This run uses the ASAP7 PDK with modified .lib files. The gates' delay, capacitance and power values were changed, so the results differ from those of the original ASAP7. The other PDK files (.lef, .gds, wire RC) are unchanged.

## src/rtl/frame_hex_monitor_if.sv

```systemverilog
// Received byte-stream beat bundle (data, valid, last, err) feeding the
// frame hex monitor. The producer uses the master modport and the monitor
// uses the slave modport.
interface frame_hex_monitor_if;
    logic [7:0] in_data;
    logic       in_valid;
    logic       in_last;
    logic       in_err;

    modport master (output in_data, in_valid, in_last, in_err);
    modport slave  (input  in_data, in_valid, in_last, in_err);
endinterface

```

## src/rtl/frame_hex_monitor.sv

```systemverilog
// Byte-stream tap for the 8-digit hex display.
// - Captures a 4-byte window at a programmable offset from each good frame.
// - Keeps good-frame, error-frame and last-length statistics.
// - Drives a registered, freezable display word selected by sel.
module frame_hex_monitor #(
    parameter int OFFSET_W = 11,
    parameter int MAX_LEN  = 1522
) (
    input  logic                clk,
    input  logic                rstn,
    frame_hex_monitor_if.slave  s_in,
    input  logic [OFFSET_W-1:0] offset,
    input  logic [1:0]          sel,
    input  logic                freeze,
    output logic [31:0]         disp_data,
    output logic                disp_update
);

    typedef enum logic {ST_IDLE, ST_IN_FRAME} state_t;

    localparam logic [16:0] MAX_LEN_L = 17'(MAX_LEN);

    state_t              r_state;
    state_t              w_state_next;
    logic [15:0]         r_byte_idx;
    logic [OFFSET_W-1:0] r_off;
    logic                r_err_flag;
    logic [31:0]         r_window;
    logic [31:0]         r_cap_word;
    logic [31:0]         r_frame_cnt;
    logic [31:0]         r_err_cnt;
    logic [15:0]         r_last_len;
    logic [31:0]         r_disp_data;
    logic                r_disp_update;

    logic                w_first;
    logic [15:0]         w_idx;
    logic [15:0]         w_idx_inc;
    logic [OFFSET_W-1:0] w_off;
    logic [16:0]         w_rel;
    logic                w_in_win;
    logic [31:0]         w_window_base;
    logic [31:0]         w_window_cur;
    logic [16:0]         w_len;
    logic                w_err_cur;
    logic                w_eof;
    logic                w_good;
    logic [31:0]         w_mux;

    // Index/offset of the beat currently on the bus; a beat seen in IDLE is byte 0
    // and uses the live offset, later beats use the offset latched at frame start.
    always_comb begin
        w_first       = (r_state == ST_IDLE);
        w_idx         = w_first ? 16'd0 : r_byte_idx;
        w_off         = w_first ? offset : r_off;
        w_idx_inc     = (w_idx == 16'hFFFF) ? w_idx : w_idx + 16'd1;
        w_rel         = 17'(w_idx) - 17'(w_off);
        w_in_win      = (17'(w_idx) >= 17'(w_off)) && (w_rel <= 17'd3);
        w_window_base = w_first ? 32'd0 : r_window;
        w_len         = 17'(w_idx) + 17'd1;
        w_err_cur     = (w_first ? 1'b0 : r_err_flag) | s_in.in_err | (w_len > MAX_LEN_L);
        w_eof         = s_in.in_valid & s_in.in_last;
        w_good        = w_eof & ~w_err_cur;
    end

    // Window byte lanes: slot 0 is the most significant byte.
    genvar gi;
    generate
        for (gi = 0; gi < 4; gi++) begin : g_lane
            assign w_window_cur[31-8*gi -: 8] =
                (w_in_win && (w_rel[1:0] == 2'(gi))) ? s_in.in_data
                                                      : w_window_base[31-8*gi -: 8];
        end
    endgenerate

    // Next-state logic: a single-beat frame never leaves IDLE.
    always_comb begin
        w_state_next = r_state;
        case (r_state)
            ST_IDLE:     if (s_in.in_valid && !s_in.in_last) w_state_next = ST_IN_FRAME;
            ST_IN_FRAME: if (w_eof)                           w_state_next = ST_IDLE;
            default:                                          w_state_next = ST_IDLE;
        endcase
    end

    // State register; reset mid-frame drops the frame.
    always_ff @(posedge clk or negedge rstn) begin
        if (!rstn) r_state <= ST_IDLE;
        else       r_state <= w_state_next;
    end

    // Per-beat tracking: byte index, latched offset, sticky error and window.
    always_ff @(posedge clk or negedge rstn) begin
        if (!rstn) begin
            r_byte_idx <= 16'd0;
            r_off      <= '0;
            r_err_flag <= 1'b0;
            r_window   <= 32'd0;
        end else if (s_in.in_valid) begin
            r_byte_idx <= w_idx_inc;
            r_window   <= w_window_cur;
            r_err_flag <= w_err_cur;
            if (w_first) r_off <= offset;
        end
    end

    // End-of-frame bookkeeping: capture and count good frames, count bad ones.
    always_ff @(posedge clk or negedge rstn) begin
        if (!rstn) begin
            r_cap_word    <= 32'd0;
            r_last_len    <= 16'd0;
            r_frame_cnt   <= 32'd0;
            r_err_cnt     <= 32'd0;
            r_disp_update <= 1'b0;
        end else begin
            r_disp_update <= w_good;
            if (w_good) begin
                r_cap_word <= w_window_cur;
                r_last_len <= w_len[15:0];
                if (r_frame_cnt != 32'hFFFF_FFFF) r_frame_cnt <= r_frame_cnt + 32'd1;
            end else if (w_eof) begin
                if (r_err_cnt != 32'hFFFF_FFFF) r_err_cnt <= r_err_cnt + 32'd1;
            end
        end
    end

    // Display source selection.
    always_comb begin
        w_mux = r_cap_word;
        case (sel)
            2'd0: w_mux = r_cap_word;
            2'd1: w_mux = r_frame_cnt;
            2'd2: w_mux = {16'h0, r_last_len};
            2'd3: w_mux = r_err_cnt;
            default: w_mux = r_cap_word;
        endcase
    end

    // Registered display word; freeze holds it while statistics keep running.
    always_ff @(posedge clk or negedge rstn) begin
        if (!rstn)        r_disp_data <= 32'd0;
        else if (!freeze) r_disp_data <= w_mux;
    end

    assign disp_data   = r_disp_data;
    assign disp_update = r_disp_update;

endmodule

```

## src/flat_wrapper.sv

```systemverilog
// flat-port wrapper written by rule: the top's interface ports become plain ports
module frame_hex_monitor_flat 
#(
    parameter int OFFSET_W = 11,
    parameter int MAX_LEN  = 1522
)
  (clk, rstn, offset, sel, freeze, disp_data, disp_update, s_in_in_data, s_in_in_valid, s_in_in_last, s_in_in_err);
  frame_hex_monitor_if s_in_i ();
  input  logic clk;
  input  logic rstn;
  input  logic [OFFSET_W-1:0] offset;
  input  logic [1:0] sel;
  input  logic freeze;
  output logic [31:0] disp_data;
  output logic disp_update;
  input wire logic [$bits(s_in_i.in_data)-1:0] s_in_in_data;
  input wire logic [$bits(s_in_i.in_valid)-1:0] s_in_in_valid;
  input wire logic [$bits(s_in_i.in_last)-1:0] s_in_in_last;
  input wire logic [$bits(s_in_i.in_err)-1:0] s_in_in_err;
  assign s_in_i.in_data = s_in_in_data;
  assign s_in_i.in_valid = s_in_in_valid;
  assign s_in_i.in_last = s_in_in_last;
  assign s_in_i.in_err = s_in_in_err;
  frame_hex_monitor #(.OFFSET_W(OFFSET_W), .MAX_LEN(MAX_LEN)) u_core (.clk(clk), .rstn(rstn), .s_in(s_in_i), .offset(offset), .sel(sel), .freeze(freeze), .disp_data(disp_data), .disp_update(disp_update));
endmodule
```

## config.mk

```make
export PLATFORM = asap7
export DESIGN_NAME = frame_hex_monitor_flat
export DESIGN_NICKNAME = d
export VERILOG_FILES = /design/src/rtl/frame_hex_monitor_if.sv /design/src/rtl/frame_hex_monitor.sv /design/src/flat_wrapper.sv
export SDC_FILE = /design/constraint.sdc
export NUM_CORES = 1
export LEC_CHECK = 0
export CAP_MARGIN = 20
export CORE_MARGIN = 1
export CORE_UTILIZATION = 60
export CORNER = TC
export DETAILED_ROUTE_END_ITERATION = 12
export DONT_BUFFER_PORTS = 1
export GPL_TIMING_DRIVEN = 0
export PLACE_DENSITY = 0.89
export SYNTH_ARGS = -nofsm -noshare
export SYNTH_HDL_FRONTEND = slang
export SYNTH_SLANG_ARGS = --single-unit
export TC_NLDM_LIB_FILES = /design/modified/asap7sc7p5t_AO_RVT_TT_nldm_211120.lib /design/modified/asap7sc7p5t_INVBUF_RVT_TT_nldm_220122.lib /design/modified/asap7sc7p5t_OA_RVT_TT_nldm_211120.lib /design/modified/asap7sc7p5t_SIMPLE_RVT_TT_nldm_211120.lib /design/modified/asap7sc7p5t_SEQ_RVT_TT_nldm_220123.lib
```

## constraint.sdc

```tcl
# times in ps, capacitances in fF
create_clock -name clk -period 570 [get_ports clk]
set_input_delay 0 -clock clk [delete_from_list [all_inputs] [get_ports clk]]
set_output_delay 0 -clock clk [all_outputs]
set_load 2 [all_outputs]
```

## asap7_excerpts/config.mk

```make
# Some lines of asap7/config.mk
# The design's config.mk overrides what is set with ?=.
export DONT_USE_CELLS          = *x1p*_ASAP7* *xp*_ASAP7*
export DONT_USE_CELLS          += SDF* ICG*
export IO_PLACER_H             ?= M4
export IO_PLACER_V             ?= M5
export MIN_ROUTING_LAYER       ?= M2
export MIN_CLK_ROUTING_LAYER   ?= M4
export MAX_ROUTING_LAYER       ?= M7
```

## asap7_excerpts/tech.lef

```lef
# Some lines of asap7/lef/asap7_tech_1x_201209.lef
LAYER M2
  TYPE ROUTING ;
  DIRECTION HORIZONTAL ;
  WIDTH 0.018 ;
  PITCH 0.045 0.036 ;
END M2
LAYER M3
  TYPE ROUTING ;
  DIRECTION VERTICAL ;
  PITCH 0.036 ;
  WIDTH 0.018 ;
END M3
LAYER M4
  TYPE ROUTING ;
  DIRECTION HORIZONTAL ;
  PITCH 0.048 ;
  WIDTH 0.024 ;
END M4
LAYER M5
  TYPE ROUTING ;
  DIRECTION VERTICAL ;
  PITCH 0.048 ;
  WIDTH 0.024 ;
END M5
LAYER M6
  TYPE ROUTING ;
  DIRECTION HORIZONTAL ;
  PITCH 0.064 ;
  WIDTH 0.032 ;
END M6
LAYER M7
  TYPE ROUTING ;
  DIRECTION VERTICAL ;
  PITCH 0.064 ;
  WIDTH 0.032 ;
  TYPE ROUTING ;
  DIRECTION VERTICAL ;
END M7
# Some lines of asap7/lef/asap7sc7p5t_28_R_1x_220121a.lef
SITE asap7sc7p5t
  CLASS CORE ;
  SIZE 0.054 BY 0.270 ;
END asap7sc7p5t
```

## asap7_excerpts/setRC.tcl

```tcl
# Some lines of asap7/setRC.tcl
# Resistance in kohm and capacitance in fF, per um of wire. Final timing uses extracted values instead.
set_layer_rc -layer M2 -resistance 4.62311E-02 -capacitance 1.84542E-01
set_layer_rc -layer M3 -resistance 3.63251E-02 -capacitance 1.53955E-01
set_layer_rc -layer M4 -resistance 2.03083E-02 -capacitance 1.89434E-01
set_layer_rc -layer M5 -resistance 1.93005E-02 -capacitance 1.71593E-01
set_layer_rc -layer M6 -resistance 1.18619E-02 -capacitance 1.76146E-01
set_layer_rc -layer M7 -resistance 1.25311E-02 -capacitance 1.47030E-01
set_wire_rc -signal -resistance 3.23151E-02 -capacitance 1.73323E-01
set_wire_rc -clock -resistance 5.13971E-02 -capacitance 1.44549E-01
```

## asap7_excerpts/modified/cells.lib

```liberty
/* Modified .lib (not the original ASAP7 values) */
/* An excerpt, not the whole library; the values are the modified ones that the flow read. It holds,
   for a selection of cell families, the type with the most total area after synthesis of run 1.
   Some cells of the worst setup path after synthesis of run 1 are included. Some of that path's
   arcs have their delay table, with only the index points near the path's slews and loads. Of an
   arc's conditions, only those that set its delay on the path are kept. Further tables are
   examples, with their first few index points only. Units and nominal conditions, the same in each
   file, are given once. Other cells, attributes and tables are omitted. */
/* /design/modified/asap7sc7p5t_AO_RVT_TT_nldm_211120.lib (modified) */
library (asap7sc7p5t_AO_RVT_TT_nldm_211120) {
  delay_model : table_lookup;
  capacitive_load_unit (1,ff);
  leakage_power_unit : "1pW";
  time_unit : "1ps";
  voltage_unit : "1V";
  nom_voltage : 0.7;
  lu_table_template (delay_template_7x7_x1) {
    variable_1 : input_net_transition;
    variable_2 : total_output_net_capacitance;
  }
  cell (AO211x2_ASAP7_75t_R) {
    area : 0.23328;
    pin (Y) {
      direction : output;
      function : "(A1 * A2) + (B) + (C)";
      timing () {
        related_pin : "B";
        timing_sense : positive_unate;
        timing_type : combinational;
        when : "(A1 * !A2 * !C)";
        cell_fall (delay_template_7x7_x1) {
          index_1 ("5, 10, 20");
          index_2 ("1.44, 2.88");
          values ( \
            "14.4331, 16.5398", \
            "15.2156, 17.3299", \
            "16.7389, 18.8469" \
          );
        }
      }
    }
    pin (A1) {
      direction : input;
      capacitance : 0.977024;
      rise_capacitance : 0.960903;
      fall_capacitance : 0.977024;
    }
    pin (A2) {
      direction : input;
      capacitance : 0.920581;
      rise_capacitance : 0.912376;
      fall_capacitance : 0.920581;
    }
    pin (B) {
      direction : input;
      capacitance : 0.885745;
      rise_capacitance : 0.870951;
      fall_capacitance : 0.885745;
    }
    pin (C) {
      direction : input;
      capacitance : 0.928659;
      rise_capacitance : 0.928659;
      fall_capacitance : 0.92669;
    }
  }
  cell (AO21x1_ASAP7_75t_R) {
    area : 0.08748;
    leakage_power () {
      value : 117.693;
    }
    pin (Y) {
      direction : output;
      function : "(A1 * A2) + (B)";
    }
    pin (A1) {
      direction : input;
      capacitance : 0.600507;
      rise_capacitance : 0.600507;
      fall_capacitance : 0.591277;
    }
    pin (A2) {
      direction : input;
      capacitance : 0.615622;
      rise_capacitance : 0.615622;
      fall_capacitance : 0.615179;
    }
    pin (B) {
      direction : input;
      capacitance : 0.616396;
      rise_capacitance : 0.609671;
      fall_capacitance : 0.616396;
    }
  }
}
/* /design/modified/asap7sc7p5t_INVBUF_RVT_TT_nldm_220122.lib (modified) */
library (asap7sc7p5t_INVBUF_RVT_TT_nldm_211120) {
  lu_table_template (delay_template_7x7_x1) {
    variable_1 : input_net_transition;
    variable_2 : total_output_net_capacitance;
  }
  cell (BUFx2_ASAP7_75t_R) {
    area : 0.0729;
    leakage_power () {
      value : 169.168;
    }
    pin (Y) {
      direction : output;
      function : "A";
      timing () {
        related_pin : "A";
        timing_sense : positive_unate;
        timing_type : combinational;
        cell_rise (delay_template_7x7_x1) {
          index_1 ("5, 10, 20, 40, 80");
          index_2 ("2.88, 5.76, 11.52");
          values ( \
            "10.8622, 14.067, 20.2025", \
            "11.7783, 15.0419, 21.1409", \
            "13.523, 16.7136, 22.8111", \
            "16.4512, 19.6751, 25.7988", \
            "20.3986, 23.646, 29.8025" \
          );
        }
      }
    }
    pin (A) {
      direction : input;
      capacitance : 0.45948;
      rise_capacitance : 0.45948;
      fall_capacitance : 0.459438;
    }
  }
  cell (INVx1_ASAP7_75t_R) {
    area : 0.04374;
    leakage_power () {
      value : 82.3657;
    }
    pin (Y) {
      direction : output;
      function : "!A";
      timing () {
        related_pin : "A";
        timing_sense : negative_unate;
        timing_type : combinational;
        cell_fall (delay_template_7x7_x1) {
          index_1 ("10, 20, 40");
          index_2 ("1.44, 2.88");
          values ( \
            "8.22928, 12.0178", \
            "10.8332, 14.9054", \
            "14.4363, 19.9124" \
          );
        }
      }
    }
    pin (A) {
      direction : input;
      capacitance : 0.632327;
      rise_capacitance : 0.632327;
      fall_capacitance : 0.63204;
    }
  }
}
/* /design/modified/asap7sc7p5t_OA_RVT_TT_nldm_211120.lib (modified) */
library (asap7sc7p5t_OA_RVT_TT_nldm_211120) {
  lu_table_template (delay_template_7x7_x1) {
    variable_1 : input_net_transition;
    variable_2 : total_output_net_capacitance;
  }
  cell (OA21x2_ASAP7_75t_R) {
    area : 0.10206;
    leakage_power () {
      value : 279.181;
    }
    pin (Y) {
      direction : output;
      function : "(A1 * B) + (A2 * B)";
    }
    pin (A1) {
      direction : input;
      capacitance : 0.582418;
      rise_capacitance : 0.574502;
      fall_capacitance : 0.582418;
    }
    pin (A2) {
      direction : input;
      capacitance : 0.614136;
      rise_capacitance : 0.61312;
      fall_capacitance : 0.614136;
    }
    pin (B) {
      direction : input;
      capacitance : 0.601287;
      rise_capacitance : 0.601287;
      fall_capacitance : 0.593367;
    }
  }
  cell (OA31x2_ASAP7_75t_R) {
    area : 0.2187;
    pin (Y) {
      direction : output;
      function : "(A1 * B1) + (A2 * B1) + (A3 * B1)";
      timing () {
        related_pin : "A3";
        timing_sense : positive_unate;
        timing_type : combinational;
        cell_rise (delay_template_7x7_x1) {
          index_1 ("5, 10");
          index_2 ("1.44, 2.88, 5.76");
          values ( \
            "16.5394, 19.1057, 23.486", \
            "17.4359, 20.0239, 24.3878" \
          );
        }
      }
    }
    pin (A1) {
      direction : input;
      capacitance : 0.925844;
      rise_capacitance : 0.908841;
      fall_capacitance : 0.925844;
    }
    pin (A2) {
      direction : input;
      capacitance : 0.930633;
      rise_capacitance : 0.915333;
      fall_capacitance : 0.930633;
    }
    pin (A3) {
      direction : input;
      capacitance : 1.11682;
      rise_capacitance : 1.11682;
      fall_capacitance : 1.11528;
    }
    pin (B1) {
      direction : input;
      capacitance : 0.52689;
      rise_capacitance : 0.52689;
      fall_capacitance : 0.518751;
    }
  }
}
/* /design/modified/asap7sc7p5t_SIMPLE_RVT_TT_nldm_211120.lib (modified) */
library (asap7sc7p5t_SIMPLE_RVT_TT_nldm_211120) {
  lu_table_template (delay_template_7x7_x1) {
    variable_1 : input_net_transition;
    variable_2 : total_output_net_capacitance;
  }
  power_lut_template (power_template_7x7_x1) {
    variable_1 : input_transition_time;
    variable_2 : total_output_net_capacitance;
  }
  cell (AND2x2_ASAP7_75t_R) {
    area : 0.08748;
    leakage_power () {
      value : 128.816;
    }
    pin (Y) {
      direction : output;
      function : "(A * B)";
      timing () {
        related_pin : "B";
        timing_sense : positive_unate;
        timing_type : combinational;
        cell_rise (delay_template_7x7_x1) {
          index_1 ("20, 40");
          index_2 ("1.44, 2.88");
          values ( \
            "20.9584, 24.0719", \
            "25.3915, 28.5812" \
          );
        }
      }
    }
    pin (A) {
      direction : input;
      capacitance : 0.449493;
      rise_capacitance : 0.449493;
      fall_capacitance : 0.437196;
    }
    pin (B) {
      direction : input;
      capacitance : 0.489479;
      rise_capacitance : 0.489203;
      fall_capacitance : 0.489479;
    }
  }
  cell (FAx1_ASAP7_75t_R) {
    area : 0.20412;
    pin (CON) {
      direction : output;
      function : "(!A * !B) + (!A * !CI) + (!B * !CI)";
      timing () {
        related_pin : "B";
        timing_sense : negative_unate;
        timing_type : combinational;
        when : "(!A * CI)";
        cell_rise (delay_template_7x7_x1) {
          index_1 ("5, 10, 20");
          index_2 ("0.72, 1.44");
          values ( \
            "13.6814, 17.5093", \
            "14.5413, 18.3905", \
            "16.613, 20.4984" \
          );
        }
      }
    }
    pin (SN) {
      direction : output;
      function : "(A * B * !CI) + (A * !B * CI) + (!A * B * CI) + (!A * !B * !CI)";
    }
    pin (A) {
      direction : input;
      capacitance : 1.51638;
      rise_capacitance : 1.51333;
      fall_capacitance : 1.51638;
    }
    pin (B) {
      direction : input;
      capacitance : 1.65727;
      rise_capacitance : 1.65656;
      fall_capacitance : 1.65727;
    }
    pin (CI) {
      direction : input;
      capacitance : 1.2404;
      rise_capacitance : 1.23861;
      fall_capacitance : 1.2404;
    }
  }
  cell (MAJx2_ASAP7_75t_R) {
    area : 0.13122;
    leakage_power () {
      value : 228.104;
    }
    pin (Y) {
      direction : output;
      function : "(A * B) + (A * C) + (B * C)";
    }
    pin (A) {
      direction : input;
      capacitance : 0.496023;
      rise_capacitance : 0.495721;
      fall_capacitance : 0.496023;
    }
    pin (B) {
      direction : input;
      capacitance : 0.935999;
      rise_capacitance : 0.928579;
      fall_capacitance : 0.935999;
    }
    pin (C) {
      direction : input;
      capacitance : 0.795978;
      rise_capacitance : 0.795978;
      fall_capacitance : 0.795288;
    }
  }
  cell (NAND2x1_ASAP7_75t_R) {
    area : 0.08748;
    leakage_power () {
      value : 98.5343;
    }
    pin (Y) {
      direction : output;
      function : "(!A) + (!B)";
      timing () {
        related_pin : "A";
        timing_sense : negative_unate;
        timing_type : combinational;
        cell_rise (delay_template_7x7_x1) {
          index_1 ("5, 10, 20");
          index_2 ("0.72, 1.44");
          values ( \
            "7.05643, 9.07208", \
            "8.2229, 10.3047", \
            "10.7105, 12.7531" \
          );
        }
      }
      internal_power () {
        related_pin : "B";
        rise_power (power_template_7x7_x1) {
          index_1 ("5, 10, 20");
          index_2 ("0.72, 1.44");
          values ( \
            "0.158994, 0.165319", \
            "0.152739, 0.157694", \
            "0.146551, 0.150322" \
          );
        }
      }
    }
    pin (A) {
      direction : input;
      capacitance : 1.03969;
      rise_capacitance : 1.03969;
      fall_capacitance : 1.00167;
    }
    pin (B) {
      direction : input;
      capacitance : 1.03985;
      rise_capacitance : 1.03829;
      fall_capacitance : 1.03985;
    }
  }
  cell (NOR2x1_ASAP7_75t_R) {
    area : 0.08748;
    leakage_power () {
      value : 77.139;
    }
    pin (Y) {
      direction : output;
      function : "(!A * !B)";
      timing () {
        related_pin : "A";
        timing_sense : negative_unate;
        timing_type : combinational;
        cell_fall (delay_template_7x7_x1) {
          index_1 ("20, 40");
          index_2 ("0.72, 1.44, 2.88");
          values ( \
            "12.9779, 15.6055, 20.2323", \
            "17.2037, 20.8904, 26.6618" \
          );
        }
      }
    }
    pin (A) {
      direction : input;
      capacitance : 0.841142;
      rise_capacitance : 0.809544;
      fall_capacitance : 0.841142;
    }
    pin (B) {
      direction : input;
      capacitance : 0.854431;
      rise_capacitance : 0.854431;
      fall_capacitance : 0.852356;
    }
  }
  cell (OR3x1_ASAP7_75t_R) {
    area : 0.08748;
    leakage_power () {
      value : 85.9443;
    }
    pin (Y) {
      direction : output;
      function : "(A) + (B) + (C)";
      timing () {
        related_pin : "A";
        timing_sense : positive_unate;
        timing_type : combinational;
        cell_rise (delay_template_7x7_x1) {
          index_1 ("5, 10, 20");
          index_2 ("0.72, 1.44");
          values ( \
            "9.0472, 11.1282", \
            "10.1867, 12.2637", \
            "12.1417, 14.2238" \
          );
        }
      }
    }
    pin (A) {
      direction : input;
      capacitance : 0.644745;
      rise_capacitance : 0.644745;
      fall_capacitance : 0.642459;
    }
    pin (B) {
      direction : input;
      capacitance : 0.602838;
      rise_capacitance : 0.5905;
      fall_capacitance : 0.602838;
    }
    pin (C) {
      direction : input;
      capacitance : 0.603149;
      rise_capacitance : 0.589661;
      fall_capacitance : 0.603149;
    }
  }
  cell (TIEHIx1_ASAP7_75t_R) {
    area : 0.04374;
    leakage_power () {
      value : 1.42924;
    }
    pin (H) {
      direction : output;
      function : "1";
    }
  }
  cell (XNOR2x2_ASAP7_75t_R) {
    area : 0.16038;
    leakage_power () {
      value : 241.268;
    }
    pin (Y) {
      direction : output;
      function : "(A * B) + (!A * !B)";
      timing () {
        related_pin : "B";
        timing_sense : negative_unate;
        timing_type : combinational;
        when : "!A";
        cell_rise (delay_template_7x7_x1) {
          index_1 ("5, 10, 20");
          index_2 ("1.44, 2.88");
          values ( \
            "26.2268, 29.2982", \
            "27.6558, 30.7066", \
            "30.4316, 33.5055" \
          );
        }
      }
      internal_power () {
        related_pin : "B";
        when : "!A";
        rise_power (power_template_7x7_x1) {
          index_1 ("5, 10");
          index_2 ("1.44, 2.88, 5.76");
          values ( \
            "0.533763, 0.542307, 0.550702", \
            "0.529448, 0.537637, 0.545725" \
          );
        }
      }
    }
    pin (A) {
      direction : input;
      capacitance : 1.01156;
      rise_capacitance : 1.00713;
      fall_capacitance : 1.01156;
    }
    pin (B) {
      direction : input;
      capacitance : 0.977962;
      rise_capacitance : 0.977962;
      fall_capacitance : 0.869201;
    }
  }
}
/* /design/modified/asap7sc7p5t_SEQ_RVT_TT_nldm_220123.lib (modified) */
library (asap7sc7p5t_SEQ_RVT_TT_nldm_220123) {
  lu_table_template (delay_template_7x7) {
    variable_1 : input_net_transition;
    variable_2 : total_output_net_capacitance;
  }
  power_lut_template (passive_power_template_7x1) {
    variable_1 : input_transition_time;
  }
  cell (DFFASRHQNx1_ASAP7_75t_R) {
    area : 0.37908;
    leakage_power () {
      value : 285.669;
    }
    pin (QN) {
      direction : output;
      function : "IQN";
      timing () {
        related_pin : "CLK";
        timing_sense : non_unate;
        timing_type : rising_edge;
        cell_rise (delay_template_7x7) {
          index_1 ("5, 10, 20");
          index_2 ("0.72, 1.44, 2.88");
          values ( \
            "40.5159, 44.6134, 51.3513", \
            "41.8785, 45.9745, 52.717", \
            "44.5292, 48.639, 55.3742" \
          );
        }
      }
    }
    pin (CLK) {
      direction : input;
      capacitance : 0.495302;
      rise_capacitance : 0.495302;
      fall_capacitance : 0.493373;
      internal_power () {
        when : "(!D * !RESETN * !SETN * !QN)";
        rise_power (passive_power_template_7x1) {
          index_1 ("5, 10, 20");
          values ( \
            "0.283035, 0.279954, 0.274782" \
          );
        }
      }
    }
    pin (D) {
      direction : input;
      capacitance : 0.600997;
      rise_capacitance : 0.600997;
      fall_capacitance : 0.597868;
    }
    pin (RESETN) {
      direction : input;
      capacitance : 0.791575;
      rise_capacitance : 0.791575;
      fall_capacitance : 0.788937;
    }
    pin (SETN) {
      direction : input;
      capacitance : 1.15501;
      rise_capacitance : 1.15265;
      fall_capacitance : 1.15501;
    }
    ff (IQN,IQNN) {
      clear : "!SETN";
      clocked_on : "CLK";
      next_state : "!D";
      preset : "!RESETN";
    }
  }
}
```

# results with the modified .lib
-- After elaboration in Yosys (flattened, before gate mapping)
Cells that the tools add are included.
- order comparisons: 3
- mux-type cells: 13
- bitwise logic cells: 7
- reduce and logical (&&, ||, !) cells: 11
- equality and inequality tests: 9
- add/sub/neg operators: 5
- operators with widths (cell ; count):
    32-bit case mux with 4 select lines ; 1
    32-bit by 1-bit adder with 32-bit output, second input constant ; 2
    32-bit != test, second input constant ; 2
    16-bit two-way mux ; 2
    32-bit two-way mux ; 1
    8-bit two-way mux ; 4
    16-bit by 1-bit adder with 17-bit output, second input constant ; 1
    17-bit by 11-bit > comparator with 1-bit output, second input constant ; 1
    17-bit by 2-bit <= comparator with 1-bit output, second input constant ; 1
    16-bit by 11-bit subtractor with 17-bit output ; 1
    16-bit by 1-bit adder with 16-bit output, second input constant ; 1
    16-bit equality test, second input constant ; 1
    16-bit by 11-bit >= comparator with 1-bit output ; 1
    11-bit two-way mux ; 1
    2-bit equality test, second input constant ; 4
    1-bit logical AND ; 6
    2-bit by 1-bit equality test with 1-bit output, second input constant ; 2
    2-bit logical NOT ; 2
    1-bit two-way mux ; 3
    1-bit inverter ; 3
    3-bit AND reduction ; 1
    1-bit AND ; 2
    1-bit bitwise OR ; 2
    1-bit case mux with 2 select lines ; 1
    2 further kinds ; 2
- output and inout port bits: 33
- bits in registers: 206

-- Logic depth before layout (Yosys ltp)
Gate-level depths: netlist of run 1.
- depth in word-level cells: 8
- gate-level depth with buffers: 21
- depth with buffers taken out: 13

-- Worst setup path after synthesis of run 1
OpenSTA, ideal clock, no wires.
- path type: reg-to-reg
- start point: register u_core.r_state
- end point: register u_core.r_cap_word[5]
- period minus slack after synthesis: 481.2 ps
- data arrival time: 466.7 ps
- data required time: 555.4 ps
- stages on the path, launching flop included: 21
- slack: 88.8 ps
- setup time: 14.6 ps
- path through: DFFASRHQNx1 BUFx2 BUFx2 BUFx2 BUFx2 BUFx2 BUFx2 BUFx2 NOR2x1 FAx1 INVx1 OA211x2 AO211x2 AO32x1 XNOR2x2 AND5x1 AND5x1 AND5x1 BUFx2 AND2x2 OA31x2
- word-level cells in the longest chain between the ends: 6
- elaborated cells between the ends (all ways): 17
- classes of those cells: add/sub (2); order compare (3); eq/ne (1); mux (5); bitwise (4); reduce/logical (2)
- RTL lines (what ; RTL line ; RTL):
    start, declared ; frame_hex_monitor.sv:23 ; state_t r_state;
    start signal, assigned ; frame_hex_monitor.sv:89 ; else r_state <= w_state_next;
    16-bit two-way mux / 11-bit two-way mux (equally long branches) ; frame_hex_monitor.sv:54, frame_hex_monitor.sv:55 ;
    16-bit by 1-bit adder with 17-bit output / 16-bit by 11-bit subtractor with 17-bit output (equally long branches) ; frame_hex_monitor.sv:60, frame_hex_monitor.sv:57 ;
    17-bit by 11-bit > comparator with 1-bit output / 17-bit by 2-bit <= comparator with 1-bit output (equally long branches) ; frame_hex_monitor.sv:61, frame_hex_monitor.sv:58 ;
    1-bit bitwise OR / 1-bit logical AND (equally long branches) ; frame_hex_monitor.sv:61, frame_hex_monitor.sv:58 ;
    1-bit inverter / 1-bit logical AND (equally long branches) ; frame_hex_monitor.sv:63, frame_hex_monitor.sv:71 ;
    1-bit AND / 8-bit two-way mux (equally long branches) ; frame_hex_monitor.sv:63, frame_hex_monitor.sv:71 ;
    end signal, assigned ; frame_hex_monitor.sv:118 ; r_cap_word <= w_window_cur;
    end, declared ; frame_hex_monitor.sv:29 ; logic [31:0] r_cap_word;
Parallel ways exist; a longest one is shown, timed or not.
A chain may end at the register's enable or synchronous reset.

-- Worst setup path in the final report of run 1
- start point: register u_core.r_state
- end point: register u_core.r_cap_word[6]
Same word-level chain as after synthesis.

-- Use of the excerpt's cells after synthesis of run 1
- instances and area (cell type ; count ; area of all instances (um^2)):
    DFFASRHQNx1 ; 206 ; 78.090
    XNOR2x2 ; 46 ; 7.377
    NAND2x1 ; 83 ; 7.261
    OR3x1 ; 78 ; 6.823
    AND2x2 ; 77 ; 6.736
    BUFx2 ; 86 ; 6.269
    OA21x2 ; 57 ; 5.817
    NOR2x1 ; 64 ; 5.599
    INVx1 ; 121 ; 5.293
    AO21x1 ; 55 ; 4.811
    OA31x2 ; 20 ; 4.374
    AO211x2 ; 2 ; 0.467
    MAJx2 ; 2 ; 0.262
    FAx1 ; 1 ; 0.204
    TIEHIx1 ; 1 ; 0.044
    types not in the excerpt (23) ; 312 ; 38.477
    total ; 1211 ; 177.905

-- Cell delays on the worst setup path before layout of run 1
OpenSTA, ideal clock, no wires.
- path type: reg-to-reg
- launch clock arrival: 0.0 ps
- arc by arc (cell type ; arc ; edge in and out ; input slew (ps) ; load (fF) ; arc delay (ps)):
    DFFASRHQNx1 ; CLK to QN ; rise to rise ; 0.0 ; 0.46 ; 37.7
    BUFx2 ; A to Y ; rise to rise ; 13.0 ; 5.27 ; 15.0
    BUFx2 ; A to Y ; rise to rise ; 14.2 ; 8.69 ; 18.8
    BUFx2 ; A to Y ; rise to rise ; 22.0 ; 7.75 ; 19.1
    BUFx2 ; A to Y ; rise to rise ; 19.9 ; 7.99 ; 19.1
    BUFx2 ; A to Y ; rise to rise ; 20.4 ; 5.63 ; 16.6
    BUFx2 ; A to Y ; rise to rise ; 15.1 ; 6.26 ; 16.4
    BUFx2 ; A to Y ; rise to rise ; 16.5 ; 9.31 ; 19.9
    NOR2x1 ; A to Y ; rise to fall ; 23.4 ; 1.66 ; 17.2
    FAx1 ; B to CON ; fall to rise ; 18.5 ; 0.63 ; 15.8
    INVx1 ; A to Y ; rise to fall ; 21.9 ; 1.92 ; 12.6
    OA211x2 ; B to Y ; fall to fall ; 14.4 ; 0.89 ; 24.2
    AO211x2 ; B to Y ; fall to fall ; 9.0 ; 2.15 ; 16.1
    AO32x1 ; A2 to Y ; fall to fall ; 8.0 ; 2.10 ; 21.2
    XNOR2x2 ; B to Y ; fall to rise ; 12.7 ; 0.48 ; 26.4
    AND5x1 ; A to Y ; rise to rise ; 7.9 ; 0.48 ; 29.7
    AND5x1 ; A to Y ; rise to rise ; 12.8 ; 1.96 ; 35.9
    AND5x1 ; E to Y ; rise to rise ; 23.6 ; 3.36 ; 46.9
    BUFx2 ; A to Y ; rise to rise ; 33.9 ; 8.41 ; 21.6
    AND2x2 ; B to Y ; rise to rise ; 21.5 ; 1.12 ; 20.6
    OA31x2 ; A3 to Y ; rise to rise ; 9.2 ; 0.60 ; 15.8
- data arrival time: 466.7 ps
- data required time: 555.4 ps
- slack: 88.8 ps

# results with the modified .lib
==> summary.txt, run 1 <==
Clock tree
  – Hold-fix buffers at CTS: approximately 130
  – Clock tree buffer depth: 3
  – Post-CTS setup buffer count: 0
  – Root Buffer: BUFx4
  – Skew-Pair Late Insertion Delay: around 49 ps
  – Clock-pin slew on the worst setup and hold paths: between 7 and 8 ps
  – CTS tree: built
  – CTS H-tree depth: 1
  – Clk sinks: about 210
  – Cts bufs inserted: 29

Finish
  – Final core utilization: 0.710
  – Fill cells: approximately 1300
  – Cell area after layout: slightly above 200 µm²
  – Layout area overhead: 16.6%
  – Antenna Cells: 0
  – Reg area: between 70 and 80 µm²
  – Final Net Count: ~1600
  – Multi-input combinational cell area: around 88 µm²
  – Fraction of layout cells with a size suffix above 1: 0.350

GRT
  – GRT overflow: 0
  – Number of global-route vias before repair: around 12000
  – First-pass GRT wire length: roughly 6300 µm
  – Largest net degree at the start of global routing: between 100 and 150
  – Total Routing Usage GR: 0.134

Timing
  – Pins Over Slew Limit: 0
  – Max Clock Skew: ~4.6 ps
  – Slew HR: 0.0376
  – RSZ-0062 raised after global routing: no
  – Slew of the pin with the lowest slew margin: 308 ps
  – Final setup fails: 0
  – Total negative slack: 0 ps
  – Hold Slack: approximately 2.8 ps
  – Min cycle time layout: 542 ps
  – Fin. Hold Viols: 0
  – Peak Freq: 1840 MHz
  – Part of the cycle the worst path needs: 0.952

Floorplan
  – Height of the die: roughly 19 µm
  – Die area: 369 µm²
  – Core footprint: approximately 300 µm²
  – Rows: between 60 and 70
  – Initial Util: 0.609
  – Die Wd: roughly 19 µm
  – I/O pin count: 60

Placement
  – Port bufs: 0
  – Post-DP HPWL: roughly 2800 µm
  – GPL Wtd Cong: 0.618
  – Post-place instance area: between 150 and 200 µm²

Pwr
  – P_leak: around 160 nW
  – Pwr dens: 6650 mW/mm²
  – Worst vdd ir: approximately 3.1 mV
  – Design Power: ~1.4 mW

Run status
  – Status: completed

Run
  – Max Cap Viol: 0

Worst setup path
  – Worst R2R Start: u_core.r_state$_DFF_PN0_
  – Kind of critical path: flip-flop to flip-flop
  – R2R depth: 20
  – CP Launch Type: flip-flop
  – Worst Setup SP: u_core.r_state$_DFF_PN0_
  – Crit path DAT: around 580 ps
  – Crit path to: u_core.r_cap_word[6]$_DFFE_PN0P_
  – Reg2reg setup slack: approximately 28 ps
  – Worst EP required: 603 ps
  – Crit end category: flip-flop
  – Reg-to-Reg End: u_core.r_cap_word[6]$_DFFE_PN0P_
  – Critical-path maximum fanout: 10

Routing
  – Length of routed M3 wiring: roughly 2100 µm
  – Detail Route Antenna Nets: 0
  – M2 Wirelength: between 1000 and 1500 µm
  – First-pass DRT Iterations: 4
  – Drt initial violations: ~460
  – Via count: between 10000 and 15000
  – M4 wire length: about 580 µm
  – WL/cell: 2.36 µm
  – Post-Route WL: 4060 µm
  – Post-DR vias/cell: 7.74
  – DR DRC count: 0

Min path
  – Worst hold path class: input port to flip-flop

Logic synthesis
  – Primary FF master, synth: DFFASRHQNx1
  – Asr flop ratio synth: 1.00
  – Synthesized flop and latch total: 206
  – Number of synthesis warnings: 1
  – Cell area after synthesis: ~180 µm²
  – Cells after Synth: 1211
  – Seq/Total Area, Yosys: 0.439
  – Unique masters post-synth: 38
  – Syn avg cell area: approximately 0.15 µm²
[how the worst min path moves through the flow]
stage,endpoint,cells after the start,start
2_1_floorplan,u_core.disp_data[0]$_DFFE_PN0N_,0,rstn
3_3_place_gp,u_core.r_off[9]$_DFFE_PN0P_,0,rstn
3_5_place_dp,u_core.r_off[10]$_DFFE_PN0P_,0,rstn
4_1_cts,u_core.r_off[7]$_DFFE_PN0P_,7,offset[7]
5_1_grt,u_core.r_off[4]$_DFFE_PN0P_,7,offset[4]
6_report,u_core.disp_data[3]$_DFFE_PN0N_,5,sel[1]
[power by group]
part | leakage [nW] | internal, mW | total [mW] | switching [mW]
Sequential | 35.9 | 0.505 | 0.590 | 0.0844
Clock | 11.6 | 0.205 | 0.361 | 0.156
Combinational | 110 | 0.222 | 0.429 | 0.207
[cells in the mapped netlist, types with 3 or more instances]
| master | count | area share |
|---|---|---|
| DFFASRHQNx1 | 206 | 0.44 |
| OA222x2 | 17 | 0.017 |
| AND2x2 | 77 | 0.038 |
| OR5x1 | 9 | 0.0059 |
| INVx1 | 121 | 0.030 |
| XNOR2x1 | 5 | 0.0049 |
| OA211x2 | 25 | 0.016 |
| NAND3x1 | 3 | 0.0027 |
| AND5x1 | 8 | 0.0052 |
| OR3x1 | 78 | 0.038 |
| AOI22x1 | 5 | 0.0041 |
| OR2x2 | 22 | 0.011 |
| AO21x1 | 55 | 0.027 |
| AOI21x1 | 31 | 0.020 |
| NOR2x1 | 64 | 0.031 |
| AND4x1 | 5 | 0.0029 |
| BUFx2 | 86 | 0.035 |
| XOR2x2 | 20 | 0.018 |
| NOR3x1 | 22 | 0.020 |
| OA21x2 | 57 | 0.033 |
| OA31x2 | 20 | 0.025 |
| BUFx3 | 4 | 0.0020 |
| AND3x1 | 27 | 0.013 |
| AO221x1 | 11 | 0.0090 |
| XNOR2x2 | 46 | 0.041 |
| AO32x1 | 22 | 0.014 |
| AO22x1 | 11 | 0.0081 |
| NAND2x1 | 83 | 0.041 |
| OR4x1 | 30 | 0.017 |
| OAI21x1 | 30 | 0.020 |
[critical path: stages (launching register included)]
cell and delay [ps]:
DFFASRHQNx1 42, BUFx2 17, BUFx2 23, BUFx2 24, BUFx2 22, BUFx2 20
BUFx2 19, BUFx2 22, NOR2x1 21, FAx1 17, INVx1 14, OA211x2 25
AO211x2 17, AO32x1 23, XNOR2x2 28, AND5x1 30, AND5x1 39, AND5x1 50
BUFx2 23, AND2x2 21, OA31x2 16
[metrics by stage]
stage	worst slack, ps	instances
after floorplan	88.8	1416
after global placement	43.9	1542
after detailed placement	42.8	1542
after CTS	37.5	1721
after global routing	16.7	1721
final	27.6	1721
[cells by family (layout without fill, tap and decap cells)]
| kind of cell | count (synthesis) | after routing | synth area share |
|---|---|---|---|
| fa+ha+maj | 3 | 3 | 0.00262 |
| simple gates | 428 | 428 | 0.226 |
| buf+inv | 211 | 390 | 0.0670 |
| xor+xnor | 71 | 71 | 0.0644 |
| compound gates | 291 | 291 | 0.200 |
| flops | 206 | 206 | 0.439 |
| other cells | 1 | 206 | 0.000246 |
[final cells by class]
type	count	area share
Timing Repair Buffer	131	0.0470
Buffer	90	0.0319
Tie cell	206	0.0435
Tap cell	126	0.0177
Sequential cell	206	0.377
Clock buffer	47	0.0338
Multi-Input combinational cell	793	0.424
Inverter	121	0.0255
Clock inverter	1	0.000281
[registers in the layout, summed over array words and instances, names as in the netlist]
name	flops
u_core.r_state	1
u_core.r_err_flag	1
u_core.r_last_len	16
u_core.r_byte_idx	16
u_core.disp_update	1
u_core.r_err_cnt	32
u_core.r_off	11
u_core.r_window	32
u_core.r_cap_word	32
u_core.r_frame_cnt	32
u_core.disp_data	32
[layer usage]
layer	vias to the layer above	track usage	share of wire
M1	4684	-	-
M2	7248	0.314	0.31
M3	1238	0.287	0.52
M4	133	0.0248	0.14
M5	8	0.0260	0.030
M6	4	0	0.0012
M7	-	0.000770	0.00049
[cells in the final DEF (no fill, tap or decap), types with 8 or more instances in the layout]
cell	n
XNOR2x2	46
BUFx8	28
AND5x1	8
NOR2x1	64
AO22x1	11
AND3x1	27
NOR3x1	22
AOI21x1	31
DFFASRHQNx1	206
OR3x1	78
AO32x1	22
OA31x2	20
NAND2x1	83
AO221x1	11
OAI21x1	30
INVx1	121
OA21x2	57
BUFx2	215
AND2x2	77
OA211x2	25
OR4x1	30
XOR2x2	20
OR2x2	22
TIEHIx1	206
OA222x2	17
BUFx4	14
OR5x1	9
AO21x1	55
No activity file was read; power rests on OpenSTA's default activity.
==> run 2, diff against run 1 <==
--- a/config.mk
+++ b/config.mk
@@ -6,6 +6,7 @@
 export NUM_CORES = 1
 export LEC_CHECK = 0
 export CAP_MARGIN = 20
+export CORE_ASPECT_RATIO = 0.75
 export CORE_MARGIN = 1
 export CORE_UTILIZATION = 60
 export CORNER = TC
@@ -13,6 +14,7 @@
 export DONT_BUFFER_PORTS = 1
 export GPL_TIMING_DRIVEN = 0
 export PLACE_DENSITY = 0.89
+export RECOVER_POWER = 100
 export SYNTH_ARGS = -nofsm -noshare
 export SYNTH_HDL_FRONTEND = slang
 export SYNTH_SLANG_ARGS = --single-unit
# results with the modified .lib
==> run 2 against run 1 <==
The run now ends with capacitance limit, slew limit unresolved. Die area increased by 0.19%. Critical path depth unchanged. Clock power increased by 8.9%. Setup slack got worse by 18 ps. Register-to-register slack got worse by 18 ps. Sequential power about the same. Clock-buffer cell count increased by 3. Hold slack got worse by 0.80 ps. Non-clock buffer count increased by 12. Utilization increased by 1.1 points. Largest cell class unchanged. Highest routed layer is now M6.
==> summary.txt, run 2 (synthesis results as in run 1) <==
Finish
  – Cell area after layout: between 200 and 250 µm²
  – Fraction of layout cells with a size suffix above 1: 0.357
  – Commonest non-fill, non-tap cell in the layout: BUFx2
  – Layout area overhead: 17.2%
  – Final core utilization: 0.721
  – Final non-filler cell total: roughly 1700
  – Most frequent cells in the layout: 229 x BUFx2, 206 x DFFASRHQNx1, 206 x TIEHIx1
  – Final Net Count: about 1600
  – Antenna Cells: 0

Run status
  – Status: finished, violations left
  – Failing checks: capacitance limit, slew limit

Timing
  – Peak Freq: between 1500 and 2000 MHz
  – Part of the cycle the worst path needs: 0.983
  – Pins Over Slew Limit: roughly 180
  – Total negative slack: 0 ps
  – Hold Slack: approximately 2.0 ps
  – Final worst setup slack: between 9 and 10 ps
  – Min cycle time layout: approximately 560 ps
  – Final setup fails: 0
  – RSZ-0062 raised after global routing: no
  – Slew of the pin with the lowest slew margin: 491 ps
  – Slew HR: -0.534
  – Max Clock Skew: about 6.4 ps
  – Fin. Hold Viols: 0

Floorplan
  – Die area: between 300 and 400 µm²
  – Die Wd: ~22 µm
  – Rows: between 50 and 60
  – Initial Util: 0.616
  – Height of the die: 16.9 µm
  – I/O pin count: 60
  – Core footprint: between 200 and 300 µm²

Placement
  – Post-DP HPWL: approximately 3000 µm
  – Dpl ws: 27.6 ps
  – Placed Cells incl. Taps: around 1500
  – GPL Wtd Cong: 0.629
  – Post-place instance area: between 150 and 200 µm²
  – Port bufs: 0

Clock tree
  – Clk sinks: roughly 210
  – Cts bufs inserted: 28
  – Root Buffer: BUFx4
  – Skew-Pair Late Insertion Delay: between 50 and 60 ps
  – Clock-pin slew on the worst setup and hold paths: between 8 and 9 ps
  – CTS tree: built
  – CTS H-tree depth: 1
  – Clock tree buffer depth: 3

Pwr
  – Net Switching: 0.458 mW
  – Worst vdd ir: between 2 and 3 mV
  – P_leak: between 150 and 200 nW
  – Reg power frac: 0.416
  – Logic gate share of total power: 0.306
  – Clock network fraction of total power: 0.278
  – Pwr dens: between 6000 and 7000 mW/mm²
  – Switching share of power: 0.323
  – Pint: 0.957 mW
  – Design Power: roughly 1.4 mW

Routing
  – Drt initial violations: roughly 480
  – WL/cell: about 2.5 µm
  – Post-DR vias/cell: roughly 8
  – M4 wire length: around 830 µm
  – Detail Route Antenna Nets: 0
  – M2 Wirelength: approximately 1300 µm
  – DR DRC count: 0
  – Post-Route WL: 4350 µm
  – First-pass DRT Iterations: 6
  – Length of routed M3 wiring: 2070 µm
  – Via count: roughly 14000

Min path
  – HP Start: freeze
  – Worst hold path class: input port to flip-flop

Worst setup path
  – Crit path DAT: 593 ps
  – Kind of critical path: flip-flop to flip-flop
  – Crit end category: flip-flop
  – Worst Setup SP: u_core.r_state$_DFF_PN0_
  – Slowest stage delay, CP: ~47 ps
  – Critical-path top delay cell: AND5x2
  – Critical-path maximum fanout: 10
  – Worst EP required: approximately 600 ps
  – Critical path's top delay family: buffers and inverters
  – Worst R2R Start: u_core.r_state$_DFF_PN0_
  – Worst Path Buf+Inv: 9
  – Most used cell, CP: BUFx2
  – CP Launch Type: flip-flop
  – Worst path cell trace: BUFx2 > BUFx2 > BUFx2 > BUFx2 > BUFx2 > BUFx2 > BUFx2 > NOR2x1 > FAx1 > INVx1 > OA211x2 > AO211x2 > AO32x1 > XNOR2x2 > AND5x1 > AND5x1 > AND5x2 > BUFx2 > AND2x2 > OA31x2

GRT
  – Number of global-route vias before repair: approximately 12000
  – GRT overflow: 0
  – Total Routing Usage GR: 0.141
  – First-pass GRT wire length: 6610 µm
  – Largest net degree at the start of global routing: around 180

Run
  – Max Cap Viol: 1
[run 2: worst reg2reg max path, stage delays in order, from the launching register on]
cell	delay, ps
DFFASRHQNx1	41
BUFx2	17
BUFx2	23
BUFx2	28
BUFx2	25
BUFx2	21
BUFx2	27
BUFx2	24
NOR2x1	23
FAx1	18
INVx1	16
OA211x2	26
AO211x2	17
AO32x1	23
XNOR2x2	28
AND5x1	30
AND5x1	43
AND5x2	48
BUFx2	25
AND2x2	23
OA31x2	17
[run 2: what timing repair did]
action	in CTS	in global routing
endpoints found under the setup margin	0	3
setup buffers	0	0
hold buffers	141	2
endpoints found under the hold margin	324	2
[run 2: power by group through the flow]
stage | sequential [mW] | combinational (mW) | clock, mW
6_report | 0.589 | 0.433 | 0.393
5_1_grt | 0.594 | 0.447 | 0.410
4_1_cts | 0.586 | 0.424 | 0.392
3_5_place_dp | 0.590 | 0.391 | 0
3_3_place_gp | 0.589 | 0.385 | 0
2_1_floorplan | 0.574 | 0.353 | 0
[run 2: cell type report]
class | count | area (µm²)
Sequential cell | 206 | 78.1
Clock buffer | 50 | 7.79
Inverter | 121 | 5.29
Buffer | 90 | 6.60
Multi-Input combinational cell | 793 | 88.0
Timing Repair Buffer | 143 | 10.5
Fill cell | 1297 | 80.5
Tie cell | 206 | 9.01
Tap cell | 108 | 3.15
[run 2: final timing paths]
check | to | slack, ps | cells after the start
worst max register to register | u_core.r_cap_word[7]$_DFFE_PN0P_ | 10 | 20
worst min register to register | u_core.r_last_len[2]$_DFFE_PN0P_ | 42 | 1
worst min-delay path | u_core.disp_data[31]$_DFFE_PN0N_ | 2 | 5
max in group asynchronous | u_core.r_frame_cnt[21]$_DFFE_PN0P_ | 363 | 7
worst max-delay path | u_core.r_cap_word[7]$_DFFE_PN0P_ | 10 | 20
min in group asynchronous | u_core.r_frame_cnt[28]$_DFFE_PN0P_ | 6 | 7
[run 2: routing by layer]
layer | up-vias | share of wire | track usage
M1 | 4709 | - | -
M2 | 7390 | 0.31 | 0.345
M3 | 1482 | 0.48 | 0.279
M4 | 156 | 0.19 | 0.0447
M5 | 2 | 0.026 | 0.0226
M6 | 0 | 0.00023 | 0
M7 | - | 0 | 0
==> run 3, diff against run 2 <==
--- a/config.mk
+++ b/config.mk
@@ -12,7 +12,6 @@
 export CORNER = TC
 export DETAILED_ROUTE_END_ITERATION = 12
 export DONT_BUFFER_PORTS = 1
-export GPL_TIMING_DRIVEN = 0
 export PLACE_DENSITY = 0.89
 export RECOVER_POWER = 100
 export SYNTH_ARGS = -nofsm -noshare
# results with the modified .lib
==> run 3 against run 2 <==
The run still ends with capacitance limit, slew limit unresolved. Final area is 2.4% lower. Via count fell by 5.0%. Non-clock buffer count decreased by 60. Critical path type unchanged.
==> summary.txt, run 3 (synthesis results as in run 1) <==
Floorplan
  – Height of the die: about 17 µm
  – Die area: 370 µm²
  – Core footprint: about 290 µm²
  – I/O pin count: 60
  – Initial Util: 0.616
  – Die Wd: 21.9 µm
  – Rows: 54

Timing
  – Total negative slack: 0 ps
  – Pins Over Slew Limit: between 60 and 70
  – Fin. Hold Viols: 0
  – Min cycle time layout: about 500 ps
  – Slew of the pin with the lowest slew margin: between 300 and 400 ps
  – Final worst setup slack: just over 70 ps
  – Part of the cycle the worst path needs: 0.874
  – RSZ-0062 raised after global routing: no
  – Final setup fails: 0
  – Max Clock Skew: ~5.4 ps
  – Peak Freq: between 2000 and 2500 MHz
  – Slew HR: -0.0608

Pwr
  – P_leak: ~150 nW
  – Worst vdd ir: between 2 and 3 mV
  – Design Power: about 1.4 mW
  – Pwr dens: just under 7000 mW/mm²

Min path
  – Hold depth: 7
  – HP Start: offset[4]
  – Worst hold path class: input port to flip-flop
  – Worst Hold Path EP: u_core.r_off[4]$_DFFE_PN0P_

Routing
  – First-pass DRT Iterations: 4
  – DR DRC count: 0
  – Length of routed M3 wiring: around 2000 µm
  – Via count: 13100
  – Post-Route WL: 3930 µm
  – Post-DR vias/cell: between 7 and 8
  – Detail Route Antenna Nets: 0
  – Drt initial violations: just over 400
  – M4 wire length: 608 µm
  – M2 Wirelength: between 1000 and 1500 µm
  – WL/cell: roughly 2.4 µm

Finish
  – Fill cells: around 1300
  – Final Net Count: roughly 1600
  – Multi-input combinational cell area: roughly 88 µm²
  – Layout area overhead: 14.4%
  – Most frequent cells in the layout: 206 x DFFASRHQNx1, 206 x TIEHIx1, 168 x BUFx2
  – Reg area: 78.1 µm²
  – Fraction of layout cells with a size suffix above 1: 0.330
  – Final core utilization: 0.704
  – Antenna Cells: 0

Clock tree
  – Post-CTS setup buffer count: 0
  – Clock-pin slew on the worst setup and hold paths: a little over 8 ps
  – CTS H-tree depth: 1
  – Skew-Pair Late Insertion Delay: slightly above 50 ps
  – CTS tree: built
  – Cts bufs inserted: 28
  – Clk sinks: about 210
  – Root Buffer: BUFx4
  – Clock tree buffer depth: 3

Run status
  – Failing checks: capacitance limit, slew limit
  – Status: finished, violations left

Placement
  – GPL Wtd Cong: between 0.5 and 0.6
  – Port bufs: 0
  – Dpl ws: between 100 and 150 ps
  – Post-DP HPWL: 2570 µm

Run
  – Max Cap Viol: 1

Worst setup path
  – R2R depth: 15
  – CP Launch Type: flip-flop
  – Worst Path Buf+Inv: 4
  – Crit path DAT: roughly 540 ps
  – Critical path's top delay family: simple AND/OR/NAND/NOR gates
  – Reg-to-Reg End: u_core.r_window[17]$_DFFE_PN0P_
  – Reg2reg setup slack: about 70 ps
  – Critical-path maximum fanout: 52
  – Worst EP required: slightly above 600 ps
  – Critical-path top delay cell: AND5x1
  – Crit end category: flip-flop
  – Critical Path Stages: 15
  – Slowest stage delay, CP: between 70 and 80 ps
  – Worst R2R Start: u_core.r_state$_DFF_PN0_
  – Worst path cell trace: BUFx2 > OA31x2 > FAx1 > INVx1 > AND3x1 > AO211x2 > AO32x1 > XNOR2x2 > AND5x1 > AND5x1 > AND5x1 > BUFx2 > OAI21x1 > AO32x1 > BUFx2
  – Kind of critical path: flip-flop to flip-flop

GRT
  – GRT overflow: 0
  – Number of global-route vias before repair: 11500
  – Total Routing Usage GR: 0.127
  – Largest net degree at the start of global routing: roughly 160
  – First-pass GRT wire length: 6100 µm
run 3: cell count changes in the layout (fill, tap and decap cells not counted):
cell / previous run / this run
BUFx2: 229 / 168
INVx2: 0 / 3
AND5x1: 7 / 8
BUFx6f: 12 / 9
AND5x2: 1 / 0
BUFx4: 13 / 12
run 3: how the worst max path moves through the flow:
stage | to | from
detailed placement | u_core.r_window[18]$_DFFE_PN0P_ | u_core.r_state$_DFF_PN0_
finish | u_core.r_window[17]$_DFFE_PN0P_ | u_core.r_state$_DFF_PN0_
global placement | u_core.r_cap_word[23]$_DFFE_PN0P_ | u_core.r_state$_DFF_PN0_
global route | u_core.r_window[17]$_DFFE_PN0P_ | u_core.r_state$_DFF_PN0_
floorplan | u_core.r_cap_word[5]$_DFFE_PN0P_ | u_core.r_state$_DFF_PN0_
CTS | u_core.r_window[16]$_DFFE_PN0P_ | u_core.r_state$_DFF_PN0_
run 3: layer usage:
metal | vias to the layer above | GRT usage | part of all wire
M4 | 94 | 0.0275 | 0.15
M7 | - | 0 | 0
M6 | 0 | 0 | 0
M3 | 1222 | 0.258 | 0.50
M5 | 0 | 0.0186 | 0.024
M2 | 7149 | 0.318 | 0.32
M1 | 4587 | - | -
run 3: final cells by class:
| class | count | share of cell area |
|---|---|---|
| well taps | 108 | 0.0155 |
| flip-flops and latches | 206 | 0.384 |
| inverters | 121 | 0.0260 |
| tie cells | 206 | 0.0443 |
| clock inverters | 3 | 0.000860 |
| multi-input cells | 793 | 0.432 |
| repair buffers | 173 | 0.0627 |
| clock buffers | 45 | 0.0349 |
run 3: per-stage QoR:
step / std cells / hold WS, ps / area, µm²
6_report: 1655 / 3.12 / 203
5_1_grt: 1655 / 0.0717 / 203
4_1_cts: 1652 / 0.130 / 203
3_5_place_dp: 1443 / -1.98 / 184
3_3_place_gp: 1443 / -2.35 / 184
2_1_floorplan: 1416 / -16.7 / 187
run 3: tightest hold or removal path: stages:
cell    delay (ps)
BUFx2            8
BUFx2            9
BUFx2            9
AO21x1          11
BUFx2            9
BUFx2            8
BUFx2            9
run 3: where the power goes:
group,internal (mW),switching [mW],leakage (nW)
clock network,0.212,0.160,12.2
registers,0.505,0.0966,35.9
logic,0.215,0.188,105
run 3: repair_timing:
action / CTS / global route
hold endpoints to repair: 323 / 37
setup endpoints to repair: 0 / 0
hold buffers: 161 / 2
